`config.mk`:
```
export PLATFORM = ihp-sg13g2
export DESIGN_NAME = hazard_ctrl_unit
export DESIGN_NICKNAME = d
export VERILOG_FILES = /design/src/rtl/cpu_types_pkg.sv /design/src/rtl/hazard_perf_counters.sv /design/src/rtl/hazard_ctrl_unit.sv
export SDC_FILE = /design/constraint.sdc
export NUM_CORES = 1
export LEC_CHECK = 0
export BUFFER_PORTS_ARGS = -buffer_cell sg13g2_buf_1
export CAP_MARGIN = 20
export CORE_MARGIN = 20
export CORE_UTILIZATION = 25
export DETAILED_ROUTE_END_ITERATION = 12
export GPL_ROUTABILITY_DRIVEN = 0
export PLACE_DENSITY = 0.45
export SLEW_MARGIN = 20
export SYNTH_ARGS = -nofsm -noshare
export SYNTH_HDL_FRONTEND = slang
export SYNTH_SLANG_ARGS = --single-unit
```
`constraint.sdc`:
```
create_clock -name CLK -period 1 [get_ports CLK]
set_clock_uncertainty 0.15 [all_clocks]
set_input_delay 0.15 -clock CLK [delete_from_list [all_inputs] [get_ports CLK]]
set_output_delay 0.15 -clock CLK [all_outputs]
set_load 0.05 [all_outputs]
```
`src/rtl/cpu_types_pkg.sv`:
```
// Shared core types: register index and hazard controller FSM encoding.
package cpu_types_pkg;

   localparam int HAZ_STATE_W = 3;

   typedef logic [4:0] regbits_t;

   typedef enum logic [HAZ_STATE_W-1:0] {
      RUN      = 3'd0,
      LU_STALL = 3'd1,
      DWAIT    = 3'd2,
      HALTED   = 3'd3
   } hazard_state_t;

endpackage

```
`src/rtl/hazard_perf_counters.sv`:
```
// Saturating 32-bit event counters for the hazard controller; frozen while halted.
module hazard_perf_counters (
   input  logic        CLK,
   input  logic        RST,
   input  logic        freeze,
   input  logic        lu_win,
   input  logic        dwait_win,
   input  logic        redirect_win,
   output logic [31:0] lu_stall_cnt,
   output logic [31:0] dwait_cnt,
   output logic [31:0] redirect_cnt
);

   logic [31:0] lu_cnt_q, lu_cnt_d;
   logic [31:0] dw_cnt_q, dw_cnt_d;
   logic [31:0] rd_cnt_q, rd_cnt_d;

   always_comb begin
      lu_cnt_d = lu_cnt_q;
      dw_cnt_d = dw_cnt_q;
      rd_cnt_d = rd_cnt_q;
      if (!freeze) begin
         if (lu_win && lu_cnt_q != '1) lu_cnt_d = lu_cnt_q + 32'd1;
         if (dwait_win && dw_cnt_q != '1) dw_cnt_d = dw_cnt_q + 32'd1;
         if (redirect_win && rd_cnt_q != '1) rd_cnt_d = rd_cnt_q + 32'd1;
      end
   end

   always_ff @(posedge CLK) begin
      if (RST) begin
         lu_cnt_q <= '0;
         dw_cnt_q <= '0;
         rd_cnt_q <= '0;
      end else begin
         lu_cnt_q <= lu_cnt_d;
         dw_cnt_q <= dw_cnt_d;
         rd_cnt_q <= rd_cnt_d;
      end
   end

   assign lu_stall_cnt = lu_cnt_q;
   assign dwait_cnt    = dw_cnt_q;
   assign redirect_cnt = rd_cnt_q;

endmodule

```
`src/rtl/hazard_ctrl_unit.sv`:
```
// Pipeline stall/flush sequencer for the 5-stage core (load-use, dmem wait, ifetch miss, redirect, halt).
// Define HAZARD_PERF_CNT_EN to add saturating lu_stall/dwait/redirect cycle counters.
module hazard_ctrl_unit
   import cpu_types_pkg::*;
#(
   parameter int LOADUSE_BUBBLES = 1,
   parameter int BUB_CNT_W       = 3
) (
   input  logic        CLK,
   input  logic        RST,
   input  logic [4:0]  rs1_ID,
   input  logic [4:0]  rs2_ID,
   input  logic [4:0]  wsel_EX,
   input  logic        MemRead_EX,
   input  logic        RegWr_EX,
   input  logic        dREN_MEM,
   input  logic        dWEN_MEM,
   input  logic        dhit,
   input  logic        ihit,
   input  logic        redirect_EX,
   input  logic        halt_WB,
   output logic        pc_en,
   output logic        en_IF_ID,
   output logic        en_ID_EX,
   output logic        en_EX_MEM,
   output logic        en_MEM_WB,
   output logic        flush_IF_ID,
   output logic        flush_ID_EX,
   output logic        halt,
   output logic [2:0]  state_o
`ifdef HAZARD_PERF_CNT_EN
   ,
   output logic [31:0] lu_stall_cnt,
   output logic [31:0] dwait_cnt,
   output logic [31:0] redirect_cnt
`endif
);

   hazard_state_t        state_q, state_d;
   logic [BUB_CNT_W-1:0] cnt_q, cnt_d;
   logic                 dwait, lu_hit;

   always_comb begin
      dwait  = (dREN_MEM | dWEN_MEM) & ~dhit;
      lu_hit = MemRead_EX & RegWr_EX & (wsel_EX != 5'd0) &
               ((wsel_EX == rs1_ID) | (wsel_EX == rs2_ID));
   end

   // On the dhit release cycle with no pending bubbles, held EX/ID hazards are evaluated as in RUN.
   always_comb begin
      state_d     = state_q;
      cnt_d       = cnt_q;
      pc_en       = 1'b1;
      en_IF_ID    = 1'b1;
      en_ID_EX    = 1'b1;
      en_EX_MEM   = 1'b1;
      en_MEM_WB   = 1'b1;
      flush_IF_ID = 1'b0;
      flush_ID_EX = 1'b0;
      if (state_q == HALTED) begin
         pc_en     = 1'b0;
         en_IF_ID  = 1'b0;
         en_ID_EX  = 1'b0;
         en_EX_MEM = 1'b0;
         en_MEM_WB = 1'b0;
      end else begin
         if (dwait) begin
            pc_en     = 1'b0;
            en_IF_ID  = 1'b0;
            en_ID_EX  = 1'b0;
            en_EX_MEM = 1'b0;
            en_MEM_WB = 1'b0;
            state_d   = DWAIT;
         end else if (redirect_EX) begin
            flush_IF_ID = 1'b1;
            flush_ID_EX = 1'b1;
            state_d     = RUN;
            cnt_d       = '0;
         end else if (state_q == LU_STALL) begin
            pc_en       = 1'b0;
            en_IF_ID    = 1'b0;
            flush_ID_EX = 1'b1;
            cnt_d       = cnt_q - BUB_CNT_W'(1);
            state_d     = (cnt_q == BUB_CNT_W'(1)) ? RUN : LU_STALL;
         end else if (state_q == DWAIT && cnt_q != '0) begin
            state_d = LU_STALL;
         end else if (lu_hit) begin
            pc_en       = 1'b0;
            en_IF_ID    = 1'b0;
            flush_ID_EX = 1'b1;
            if (LOADUSE_BUBBLES > 1) begin
               state_d = LU_STALL;
               cnt_d   = BUB_CNT_W'(LOADUSE_BUBBLES - 1);
            end else begin
               state_d = RUN;
            end
         end else if (!ihit) begin
            pc_en       = 1'b0;
            flush_IF_ID = 1'b1;
            state_d     = RUN;
         end else begin
            state_d = RUN;
         end
         if (halt_WB) state_d = HALTED;
      end
      if (RST) begin
         pc_en       = 1'b1;
         en_IF_ID    = 1'b1;
         en_ID_EX    = 1'b1;
         en_EX_MEM   = 1'b1;
         en_MEM_WB   = 1'b1;
         flush_IF_ID = 1'b0;
         flush_ID_EX = 1'b0;
      end
   end

   always_ff @(posedge CLK) begin
      if (RST) begin
         state_q <= RUN;
         cnt_q   <= '0;
      end else begin
         state_q <= state_d;
         cnt_q   <= cnt_d;
      end
   end

   assign halt    = (state_q == HALTED);
   assign state_o = state_q;

`ifdef HAZARD_PERF_CNT_EN
   logic lu_win, dwait_win, redirect_win;

   // Only the load-use bubble asserts flush_ID_EX alone; only redirect asserts both flushes.
   always_comb begin
      lu_win       = flush_ID_EX & ~flush_IF_ID;
      redirect_win = flush_ID_EX & flush_IF_ID;
      dwait_win    = dwait & ~RST & (state_q != HALTED);
   end

   hazard_perf_counters u_perf (
      .CLK          (CLK),
      .RST          (RST),
      .freeze       (state_q == HALTED),
      .lu_win       (lu_win),
      .dwait_win    (dwait_win),
      .redirect_win (redirect_win),
      .lu_stall_cnt (lu_stall_cnt),
      .dwait_cnt    (dwait_cnt),
      .redirect_cnt (redirect_cnt)
   );
`endif

endmodule

```
== After elaboration in Yosys (flattened, before gate mapping) ==
Index checks and enable logic that the tools add are counted.
Storage, ports and cells
  register bits: 6
  output and inout bits: 11
Cells by class
  add/subtract/negate cells: 1
  eq/ne operators: 6
  mux-type cells: 41
  bitwise gates (word level): 9
  reduce and logical (&&, ||, !) cells: 5
Operator list (count)
  2-to-1 mux 1 bit: 37
  == test 5 bit: 2
  2-to-1 mux 3 bit: 3
  == test 3 x 1 -> 1 bit (second input constant): 2
  == test 3 x 2 -> 1 bit (second input constant): 2
  nonzero test 5 bit: 1
  AND 1 bit: 4
  NOT 1 bit: 3
  AND reduction 3 bit: 1
  nonzero test 3 bit: 1
  subtractor 3 x 1 -> 3 bit (second input constant): 1
  2-to-1 mux 2 bit: 1
  OR 1 bit: 2
  nonzero test 2 bit: 1
  logical AND 1 bit: 1

== Logic depth before layout (Yosys ltp) ==
Gate-level depths: netlist of run 1.
  word-level depth: 10
  depth in mapped cells: 6

== Worst setup path after synthesis of run 1 ==
No wires, ideal clock.
  path kind: reg-to-output
  start: register state_q[0], in the netlist state_o[0]
  end: output port pc_en
  arrival time: 1423 ps
  data required time: 700 ps
  path slack: -723 ps
  stages on the path, launching flop included: 6
  path through: dfrbpq_1 nand2_1 o21ai_1 nand2_1 nand3_1 nand3_1
Between the ends
  cells in the longest elaborated chain, start to end: 8
  elaborated cells between the ends (all ways): 10
  those cells by class: eq/ne: 3; mux: 6; reduce/logical: 1
Ends and longest elaborated chain
  start: declaration: line hazard_ctrl_unit.sv:39  | hazard_state_t state_q, state_d;
  start signal: assignment: line hazard_ctrl_unit.sv:122  | state_q <= state_d;
  == test 3 x 2 -> 1 bit: line hazard_ctrl_unit.sv:85  | end else if (state_q == DWAIT && cnt_q != '0) begin
  logical AND 1 bit: line hazard_ctrl_unit.sv:85
  2-to-1 mux 1 bit: line hazard_ctrl_unit.sv:85
  2-to-1 mux 1 bit: line hazard_ctrl_unit.sv:79  | end else if (state_q == LU_STALL) begin
  2-to-1 mux 1 bit: line hazard_ctrl_unit.sv:74  | end else if (redirect_EX) begin
  2-to-1 mux 1 bit: line hazard_ctrl_unit.sv:67  | if (dwait) begin
  2-to-1 mux 1 bit *: line hazard_ctrl_unit.sv:60  | if (state_q == HALTED) begin
  2-to-1 mux 1 bit *: line hazard_ctrl_unit.sv:106  | if (RST) begin
  end: declaration: line hazard_ctrl_unit.sv:22  | output logic pc_en,
Every way passes the cells marked *; elsewhere a longest branch is shown, timed or not.

== Worst setup path in the final report of run 1 ==
  start: register state_q[1], in the netlist state_o[1]
  end: output port pc_en
Same word-level chain as after synthesis.

==> results.txt, run 1 <==
setup TNS -> -2.29 ns
via count -> 776
synthesized-area fraction occupied by and/or/nand/nor cells -> 36.0%
all-layer global routing usage -> 4.31%
Peak Freq -> 755 MHz
part of the Yosys area used for sequential elements -> 23.2%
RSZ-0062 raised after global routing -> true
relative max-transition margin -> 88.7%
Longest Clk Path Bufs -> 2
Synth warnings -> 1
IO Count -> 36
worst ir drop on vdd -> 2010 uV
Critical Path RT -> 0.70 ns
post-synth cell types -> 23
HPWL after DPL -> 2560 um
Clock Latency Late Sink -> 0.15 ns
DP Worst Slack -> -0.297 ns
row count -> 16
Cells after Synth -> 85
Die Y -> 105 um
Worst Reg-to-Reg Cells -> 7
Min-Delay Path Depth -> 3
Power Density -> 386 nW/um^2
I/O Buffers -> 34
Reg2Reg Capture Point -> cnt_q[1]$_SDFFE_PP0P_
commonest cells after routing, fill and taps aside -> buf_1, buf_2, xor2_1, buf_8, nor2_1
Worst setup SP type -> flip-flop
CP arrival -> 1.02 ns
worst r2r src -> state_o[1]$_SDFFE_PP0N_
synth-to-layout area growth -> 80.9%
worst hold start -> halt_WB
post-synthesis compound-gate area fraction -> 17.9%
share of cells above drive strength 1 -> 28.4%
vias in the first global route -> 816
core footprint -> 3890 um^2
first-pass GRT wire length -> 5050 um
post-synthesis mux area share -> 0%
Post-route DRC -> 0
CTS clk-pin slew, worst paths -> 0.04 ns
# Taps -> 0
FF+latch count, synth -> 5
Hold Path Sink -> state_o[1]$_SDFFE_PP0N_
Tcrit/Tclk final -> 132%
failing checks -> setup timing
DP Cell Count -> 146
status -> complete, but fails checks
XOR/XNOR Fraction of Synth Area -> 15.1%
H-tree depth -> 1
flop-to-flop setup slack -> -0.07 ns
max-fanout violation count -> 0
largest family of logic cells by synthesized area -> simple AND/OR/NAND/NOR gates
Nets -> 188
final core utilization -> 49.0%
Avg Inst Size Synth -> 12.4 um^2
drt wl/cell -> 19.8 um
CP Capture Type -> output port
Post-DP Area -> 1620 um^2
Finished Layout Cells -> 162
die area -> 11000 um^2
n_diodes -> 0
leading cell type in the layout, fill and taps excluded -> buf_1
largest net degree at the start of global routing -> 7
CTS Root Cell -> buf_2
DRT Pass-1 Iters -> 4
Detailed Route Iter0 Violations -> 30
crit-path max FO -> 5
Fin. Hold Viols -> 0
vias per inst -> 4.79
Cell Area, Synth -> 1050 um^2
antenna viol nets, final -> 0
Power Total -> 736 uW
CTS Buf Count -> 3
Slew Limit Fails -> 0
final hold slack -> 0.0402 ns
Clock Sink Count -> 5
Worst-Margin Slew -> 0.283 ns
Final setup viols -> 11
die span in x -> 105 um
initial antenna violation count -> 0
final wirelength -> 3200 um
worst hold path type -> in -> reg
kind of critical path -> reg -> out
Max-Cap Viols -> 0
Starting Density -> 27.1%
Final WS setup -> -0.325 ns
grt total ovfl -> 0
Period minus WS final -> 1.32 ns
Finished Cell Area -> 1910 um^2
CTS tree -> built
Static Leak -> 132 nW
## power breakdown
| group | switching [mW] | total [mW] | internal, mW |
|---|---|---|---|
| logic | 0.169 | 0.329 | 0.161 |
| clock network | 0.0535 | 0.115 | 0.0618 |
| registers | 0.00742 | 0.291 | 0.284 |
## cells by family after synthesis
group / after synthesis
compound gates: 19
buf+inv: 8
flops: 5
simple gates: 40
other cells: 2
xor+xnor: 11
## Yosys cell counts (all sizes together)
cell,number,area (um^2)
a21o,3,38.1
a21oi,7,63.5
a22oi,3,32.5
and2,1,9.07
buf,4,45.4
dfrbpq,5,245
inv,4,21.8
nand2,8,61.7
nand2b,3,27.2
nand3,4,36.3
nor2,10,72.6
nor2b,1,9.07
nor3,10,120
nor4,3,43.5
o21ai,6,54.4
tiehi,1,7.26
tielo,1,7.26
xnor2,1,14.5
xor2,10,145
## final cells by class
type,count,area [um^2]
tie cells,6,43.5
flip-flops and latches,5,249
fillers,267,1980
inverters,4,25.4
clock buffers,3,27.2
clock inverters,1,5.44
repair buffers,73,762
multi-input cells,70,795
## repair_timing
action / CTS / global route
setup endpoints to repair: 11 / 14
gates resized for setup: 20 / 13
gates cloned: 0 / 0
hold buffers: 0 / 0
pin swaps: 23 / 14
setup buffers: 12 / 7
## worst max-delay path by stage
stage / start / cells past startpoint / slack (ns) / end
after global placement: wsel_EX[0] / 6 / -0.28 / en_IF_ID
final: state_o[1]$_SDFFE_PP0N_ / 6 / -0.32 / pc_en
after detailed placement: wsel_EX[1] / 8 / -0.30 / flush_IF_ID
after global routing: state_o[1]$_SDFFE_PP0N_ / 6 / -0.40 / pc_en
after CTS: state_o[1]$_SDFFE_PP0N_ / 6 / -0.32 / pc_en
after floorplan: state_o[0]$_SDFFE_PP0N_ / 5 / -0.45 / pc_en
## registers in the layout, indices dropped and copies added (netlist names)
| signal | count |
|---|---|
| cnt_q | 3 |
| state_o | 2 |
## routing by layer
metal   routed length (um)  GRT usage, %  vias to the layer above
Metal1                   -             -                      442
Metal2                1870          11.7                      322
Metal3                1270          6.30                       12
Metal4                  60             0                        0
Metal5                   0             0                        -
## critical path, stage by stage (launching register included)
cell	delay (ns)
dfrbpq_2	0.22
buf_8	0.08
nand2_2	0.04
o21ai_1	0.12
a21o_1	0.18
nand3_1	0.12
buf_8	0.12
Power figures use the tool's default switching activity.
==> inputs of run 2 (changes only) <==
ABC_AREA = 1   (was not set)
CORE_AREA = 20 20 83 86   (was not set)
CORE_MARGIN = not set   (was 20)
CORE_UTILIZATION = not set   (was 25)
DIE_AREA = 0 0 103 106   (was not set)
==> results.txt, run 2 <==
n_diodes -> 0 (unchanged)
FF+latch area -> 252 um^2 (+1.5%)
CTS Buf Count -> 3 (unchanged)
all-layer global routing usage -> 3.81% (-0.50 points)
worst hold path type -> in -> reg
row count -> 16 (unchanged)
Clock Latency Late Sink -> 0.14 ns (about the same)
Die Y -> 106 um (+1.0%)
Power Density -> 413 nW/um^2 (+6.9%)
CP arrival -> 0.93 ns (-0.09 ns)
core footprint -> 3770 um^2 (-3.0%)
CP Capture Type -> output port
NetSw -> 226 uW (-1.6%)
RSZ-0062 raised after global routing -> true
CP endpoint -> en_IF_ID
relative max-transition margin -> 91.3% (+2.6 points)
final core utilization -> 48.6% (-0.46 points)
Clock Sink Count -> 5 (unchanged)
Final WS setup -> -0.235 ns (+0.0902 ns)
top cells by area, synth -> dfrbpq_1, xnor2_1, nor2_1, nand2_1, inv_1
CTS clk-pin slew, worst paths -> 0.04 ns (about the same)
vias in the first global route -> 761 (-6.7%)
via count -> 648 (-16%)
fillers -> 245 (-8.2%)
status -> complete, but fails checks
# Taps -> 0 (unchanged)
commonest cells after routing, fill and taps aside -> buf_1, inv_1, nor2_1, nand2_1, buf_8
IO Count -> 36 (unchanged)
die span in x -> 103 um (-1.8%)
initial antenna violation count -> 0 (unchanged)
worst ir drop on vdd -> 3420 uV (+70%)
CTS Hold Buffers Added -> 0 (unchanged)
Synth Flop Type -> dfrbpq_1
antenna viol nets, final -> 0 (unchanged)
final wirelength -> 2760 um (-14%)
Synth warnings -> 1 (unchanged)
Static Leak -> 134 nW (+1.6%)
CTS tree -> built
HPWL after DPL -> 2330 um (-9.1%)
crit-path max FO -> 3 (-2)
CTS Root Cell -> buf_2
Slew Limit Fails -> 0 (unchanged)
Cells after Synth -> 86 (+1.2%)
Post-synth top cells -> inv_1, nor2_1, nand2_1
vias per inst -> 4.29 (-10%)
max-fanout violation count -> 0 (unchanged)
Cell Area, Synth -> 953 um^2 (-9.6%)
Worst Reg-to-Reg Cells -> 7 (unchanged)
die area -> 10900 um^2 (-0.85%)
clock share of power -> 14.6% (-1.1 points)
largest net degree at the start of global routing -> 5 (-2)
Reg2Reg Capture Point -> cnt_q[1]$_SDFFE_PP0P_
Worst setup SP type -> input port
Post-route DRC -> 0 (unchanged)
I/O Buffers -> 34 (unchanged)
Critical Path RT -> 0.70 ns (about the same)
FF+latch count, synth -> 5 (unchanged)
number of flip-flops in the largest register -> 3 (unchanged)
top cell type's share of synthesized area -> 25.7% (+2.5 points)
Fin. Hold Viols -> 0 (unchanged)
power share of the sequential group -> 40.4% (+0.9 points)
kind of critical path -> in -> out
Avg Inst Size Synth -> 11.1 um^2 (-11%)
grt total ovfl -> 0 (unchanged)
Peak Freq -> 810 MHz (+7.3%)
combinational power share -> 45.0% (+0.2 points)
worst r2r src -> state_o[0]$_SDFFE_PP0N_
Longest Clk Path Bufs -> 2 (unchanged)
Period minus WS final -> 1.23 ns (-0.0902 ns)
DP Worst Slack -> -0.284 ns (+0.0132 ns)
first-pass GRT wire length -> 4460 um (-12%)
drt wl/cell -> 18.3 um (-7.6%)
failing checks -> setup timing
H-tree depth -> 1 (unchanged)
Synth area leader -> dfrbpq_1
share of cells above drive strength 1 -> 30.5% (+2.1 points)
Tcrit/Tclk final -> 123% (-9.0 points)
flop-to-flop setup slack -> 0.01 ns (+0.08 ns)
Starting Density -> 25.2% (-1.9 points)
sw frac -> 29.9% (-1.3 points)
Worst-Margin Slew -> 0.217 ns (-0.0658 ns)
leading cell type in the layout, fill and taps excluded -> buf_1
part of the Yosys area used for sequential elements -> 25.7% (+2.5 points)
Max-Cap Viols -> 0 (unchanged)
DRT Pass-1 Iters -> 4 (unchanged)
area of the multi-input gates -> 651 um^2 (-18%)
worst setup path startpoint -> rs1_ID[2]
Detailed Route Iter0 Violations -> 10 (-67%)
synth-to-layout area growth -> 92.4%
Biggest register -> cnt_q
Final setup viols -> 7 (-4)
post-synth cell types -> 19 (-17%)
Min-Delay Path Depth -> 3 (unchanged)
internal power -> 530 uW (+4.7%)
Nets -> 177 (-5.9%)
## run 2: cell types whose count changed in the layout (fill, tap and decap cells not counted), moves of 4 or more
| cell | delta |
|---|---|
| nand2_1 | +5 |
| inv_1 | +7 |
| a21oi_2 | +4 |
| buf_16 | +4 |
| xnor2_1 | +6 |
| buf_1 | -8 |
| buf_2 | -5 |
| xor2_1 | -7 |
| nor3_2 | -5 |
## run 2: layout make-up
cell class | count | share of cell area [%]
sequential | 5 | 13.8
inverter | 14 | 4.85
multi-input combinational | 62 | 35.5
tie | 6 | 2.38
timing repair buffer | 60 | 41.7
clock inverter | 1 | 0.297
clock buffer | 3 | 1.49
## run 2: worst max-delay path: stages
cell,delay [ns]
buf_1,0.06
xnor2_1,0.09
nand2_1,0.07
nor2_1,0.06
nand2_1,0.07
nand2_1,0.05
nand2_2,0.06
nand2_2,0.04
nand2_2,0.06
nor2b_1,0.08
nor2b_2,0.05
buf_8,0.09
## run 2: logic make-up after synthesis
kind of cell              synth area share (%)
and+or+nand+nor                           30.7
buffers and inverters                     10.5
AOI/OAI and AO/OA                         16.4
xor gates and xnor gates                  15.2
DFF                                       25.7
other                                     1.52
## run 2: layer usage
layer | share of wire (%) | routed length, um | GRT usage, %
Metal4 | 1.5 | 42 | 0
Metal2 | 56 | 1540 | 9.84
Metal5 | 0 | 0 | 0
Metal3 | 43 | 1180 | 5.96
## run 2: power by group through the flow
stage	sequential, mW	combinational [mW]	clock (mW)
final	0.306	0.340	0.110
after global routing	0.307	0.369	0.130
after CTS	0.305	0.319	0.116
after detailed placement	0.308	0.286	0
after global placement	0.308	0.285	0
after floorplan	0.319	0.151	0
## run 2: stage by stage
step / area (um^2) / instances / total power [mW] / TNS [ns] / hold slack, ns
6_report: 1830 / 151 / 0.756 / -1.12 / 0.0738
5_1_grt: 1830 / 151 / 0.805 / -1.83 / 0.0853
2_1_floorplan: 1050 / 90 / 0.470 / -0.281 / 0.0527
3_3_place_gp: 1530 / 141 / 0.592 / -1.16 / 0.221
3_5_place_dp: 1530 / 141 / 0.594 / -1.25 / 0.218
4_1_cts: 1720 / 151 / 0.740 / -1.18 / 0.0667
## run 2: how the worst min path moves through the flow
stage / startpoint / end / slack, ns
finish: halt_WB / state_o[1]$_SDFFE_PP0N_ / 0.07
CTS: halt_WB / state_o[1]$_SDFFE_PP0N_ / 0.07
global route: halt_WB / state_o[1]$_SDFFE_PP0N_ / 0.09
detailed placement: halt_WB / state_o[1]$_SDFFE_PP0N_ / 0.22
global placement: halt_WB / state_o[1]$_SDFFE_PP0N_ / 0.22
floorplan: RST / state_o[1]$_SDFFE_PP0N_ / 0.05
## run 2: what timing repair did
action                                  4_1_cts  5_1_grt
resized for setup                            13       12
pin swaps                                    11        8
endpoints found under the setup margin        7       11
setup buffers                                 6        0
==> inputs of run 3 (changes only) <==
CELL_PAD_IN_SITES_DETAIL_PLACEMENT = 1   (was not set)
CELL_PAD_IN_SITES_GLOBAL_PLACEMENT = 1   (was not set)
CORE_AREA = 17 17 80 83   (was 20 20 83 86)
DIE_AREA = 0 0 97 100   (was 0 0 103 106)
PLACE_DENSITY = 0.62   (was 0.45)
==> results.txt, run 3 (same netlist as run 2, synthesis figures left out) <==
status -> complete, but fails checks
failing checks -> setup timing
Longest Clk Path Bufs -> 2 (unchanged)
Starting Density -> 25.2% (unchanged)
# Taps -> 0 (unchanged)
Static Leak -> 118 nW (-12%)
share of cells above drive strength 1 -> 34.4% (+4.0 points)
CTS Buf Count -> 3 (unchanged)
CTS Root Cell -> buf_2
grt total ovfl -> 0 (unchanged)
all-layer global routing usage -> 4.69% (+0.89 points)
Post-DP Area -> 1520 um^2 (-0.36%)
flop-to-flop setup slack -> -0.02 ns (-0.03 ns)
DP Cell Count -> 140 (-0.71%)
Period minus WS final -> 1.23 ns (-0.0000320 ns)
Post-route DRC -> 0 (unchanged)
Detailed Route Iter0 Violations -> 18 (+8)
CTS clk-pin slew, worst paths -> 0.04 ns (about the same)
largest net degree at the start of global routing -> 5 (unchanged)
commonest cells after routing, fill and taps aside -> buf_1, inv_1, buf_8, nand2_2, nor2_1
Final WS setup -> -0.235 ns (+0.0000320 ns)
synth-to-layout area growth -> 99.4%
CP arrival -> 0.93 ns (about the same)
vias in the first global route -> 791 (+3.9%)
final hold slack -> 0.0727 ns (-0.00103 ns)
Slew Limit Fails -> 0 (unchanged)
leading cell type in the layout, fill and taps excluded -> buf_1
Critical Path RT -> 0.70 ns (about the same)
Power Density -> 411 nW/um^2 (-0.42%)
HPWL after DPL -> 2540 um (+9.2%)
drt wl/cell -> 20.0 um (+9.5%)
first-pass GRT wire length -> 4800 um (+7.4%)
final core utilization -> 50.3% (+1.8 points)
Clock Latency Late Sink -> 0.14 ns (about the same)
DRT Pass-1 Iters -> 4 (unchanged)
Clock Sink Count -> 5 (unchanged)
initial antenna violation count -> 0 (unchanged)
H-tree depth -> 1 (unchanged)
kind of critical path -> in -> out
Max-Cap Viols -> 0 (unchanged)
worst hold path type -> in -> reg
Tcrit/Tclk final -> 123% (about the same)
IO Count -> 36 (unchanged)
n_diodes -> 0 (unchanged)
vias per inst -> 4.62 (+7.6%)
Finished Layout Cells -> 151 (unchanged)
number of flip-flops in the largest register -> 3 (unchanged)
final wirelength -> 3020 um (+9.5%)
RSZ-0062 raised after global routing -> true
Peak Freq -> 810 MHz (about the same)
core footprint -> 3770 um^2 (unchanged)
crit-path max FO -> 3 (unchanged)
max-fanout violation count -> 0 (unchanged)
Worst-Margin Slew -> 0.217 ns (-0.000468 ns)
I/O Buffers -> 34 (unchanged)
row count -> 16 (unchanged)
Biggest register -> cnt_q
DP Worst Slack -> -0.265 ns (+0.0191 ns)
Worst setup SP type -> input port
Finished Cell Area -> 1900 um^2 (+3.7%)
antenna viol nets, final -> 0 (unchanged)
Die Y -> 100 um (-5.7%)
Fin. Hold Viols -> 0 (unchanged)
die span in x -> 97 um (-5.8%)
Nets -> 177 (unchanged)
die area -> 9700 um^2 (-11%)
CP Capture Type -> output port
relative max-transition margin -> 91.4% (about the same)
Final setup viols -> 9 (+2)
worst ir drop on vdd -> 3300 uV (-3.6%)
via count -> 697 (+7.6%)
CTS tree -> built
[run 3: changes by cell type in the layout (fill, tap and decap cells not counted), moves of 2 or more]
| cell | before | now |
|---|---|---|
| nor2_1 | 10 | 8 |
| nand2_1 | 8 | 6 |
| nor2_2 | 3 | 5 |
| nand2_2 | 6 | 8 |
[run 3: routing by layer]
layer	wire (um)	up-vias	GRT usage, %
Metal5	0	-	0
Metal4	2	0	0
Metal3	1280	2	7.03
Metal2	1740	300	12.6
Metal1	-	395	-
[run 3: stage by stage]
stage | total power, mW | setup TNS (ns)
2_1_floorplan | 0.470 | -0.281
3_3_place_gp | 0.591 | -1.16
3_5_place_dp | 0.597 | -1.19
4_1_cts | 0.747 | -1.14
5_1_grt | 0.830 | -1.96
6_report | 0.781 | -1.14
[run 3: worst max-delay path, stage by stage]
cell and delay [ns]:
buf_1 0.07, xnor2_1 0.10, nand2_1 0.08, nor2_2 0.08, nand2_2 0.06, nand2_2 0.04, nand2_2 0.06, nand2_2 0.04
nand2_2 0.06, a21oi_2 0.10, buf_8 0.11
[run 3: final cells by class]
type | instances | area, um^2
timing repair buffer | 60 | 816
tie | 6 | 43.5
inverter | 14 | 90.7
fill | 290 | 1870
sequential | 5 | 252
clock inverter | 1 | 5.44
multi-input combinational | 62 | 664
clock buffer | 3 | 27.2
[run 3: what timing repair did]
action	4_1_cts	5_1_grt
resized for setup	20	13
hold buffers	0	0
setup buffers	7	3
endpoints found under the setup margin	7	12
pin swaps	16	9
[run 3: path summary, 6_finish.rpt]
kind | startpoint | end | cells past startpoint
max | rs1_ID[2] | flush_ID_EX | 11
min | halt_WB | state_o[1]$_SDFFE_PP0N_ | 3
max reg2reg | state_o[0]$_SDFFE_PP0N_ | cnt_q[1]$_SDFFE_PP0P_ | 7
min reg2reg | cnt_q[2]$_SDFFE_PP0P_ | cnt_q[2]$_SDFFE_PP0P_ | 3
[run 3: power breakdown]
part | internal, mW | switching, mW | total [mW]
logic | 0.185 | 0.178 | 0.363
clock network | 0.0617 | 0.0486 | 0.110
registers | 0.297 | 0.0101 | 0.307
total | 0.543 | 0.237 | 0.781
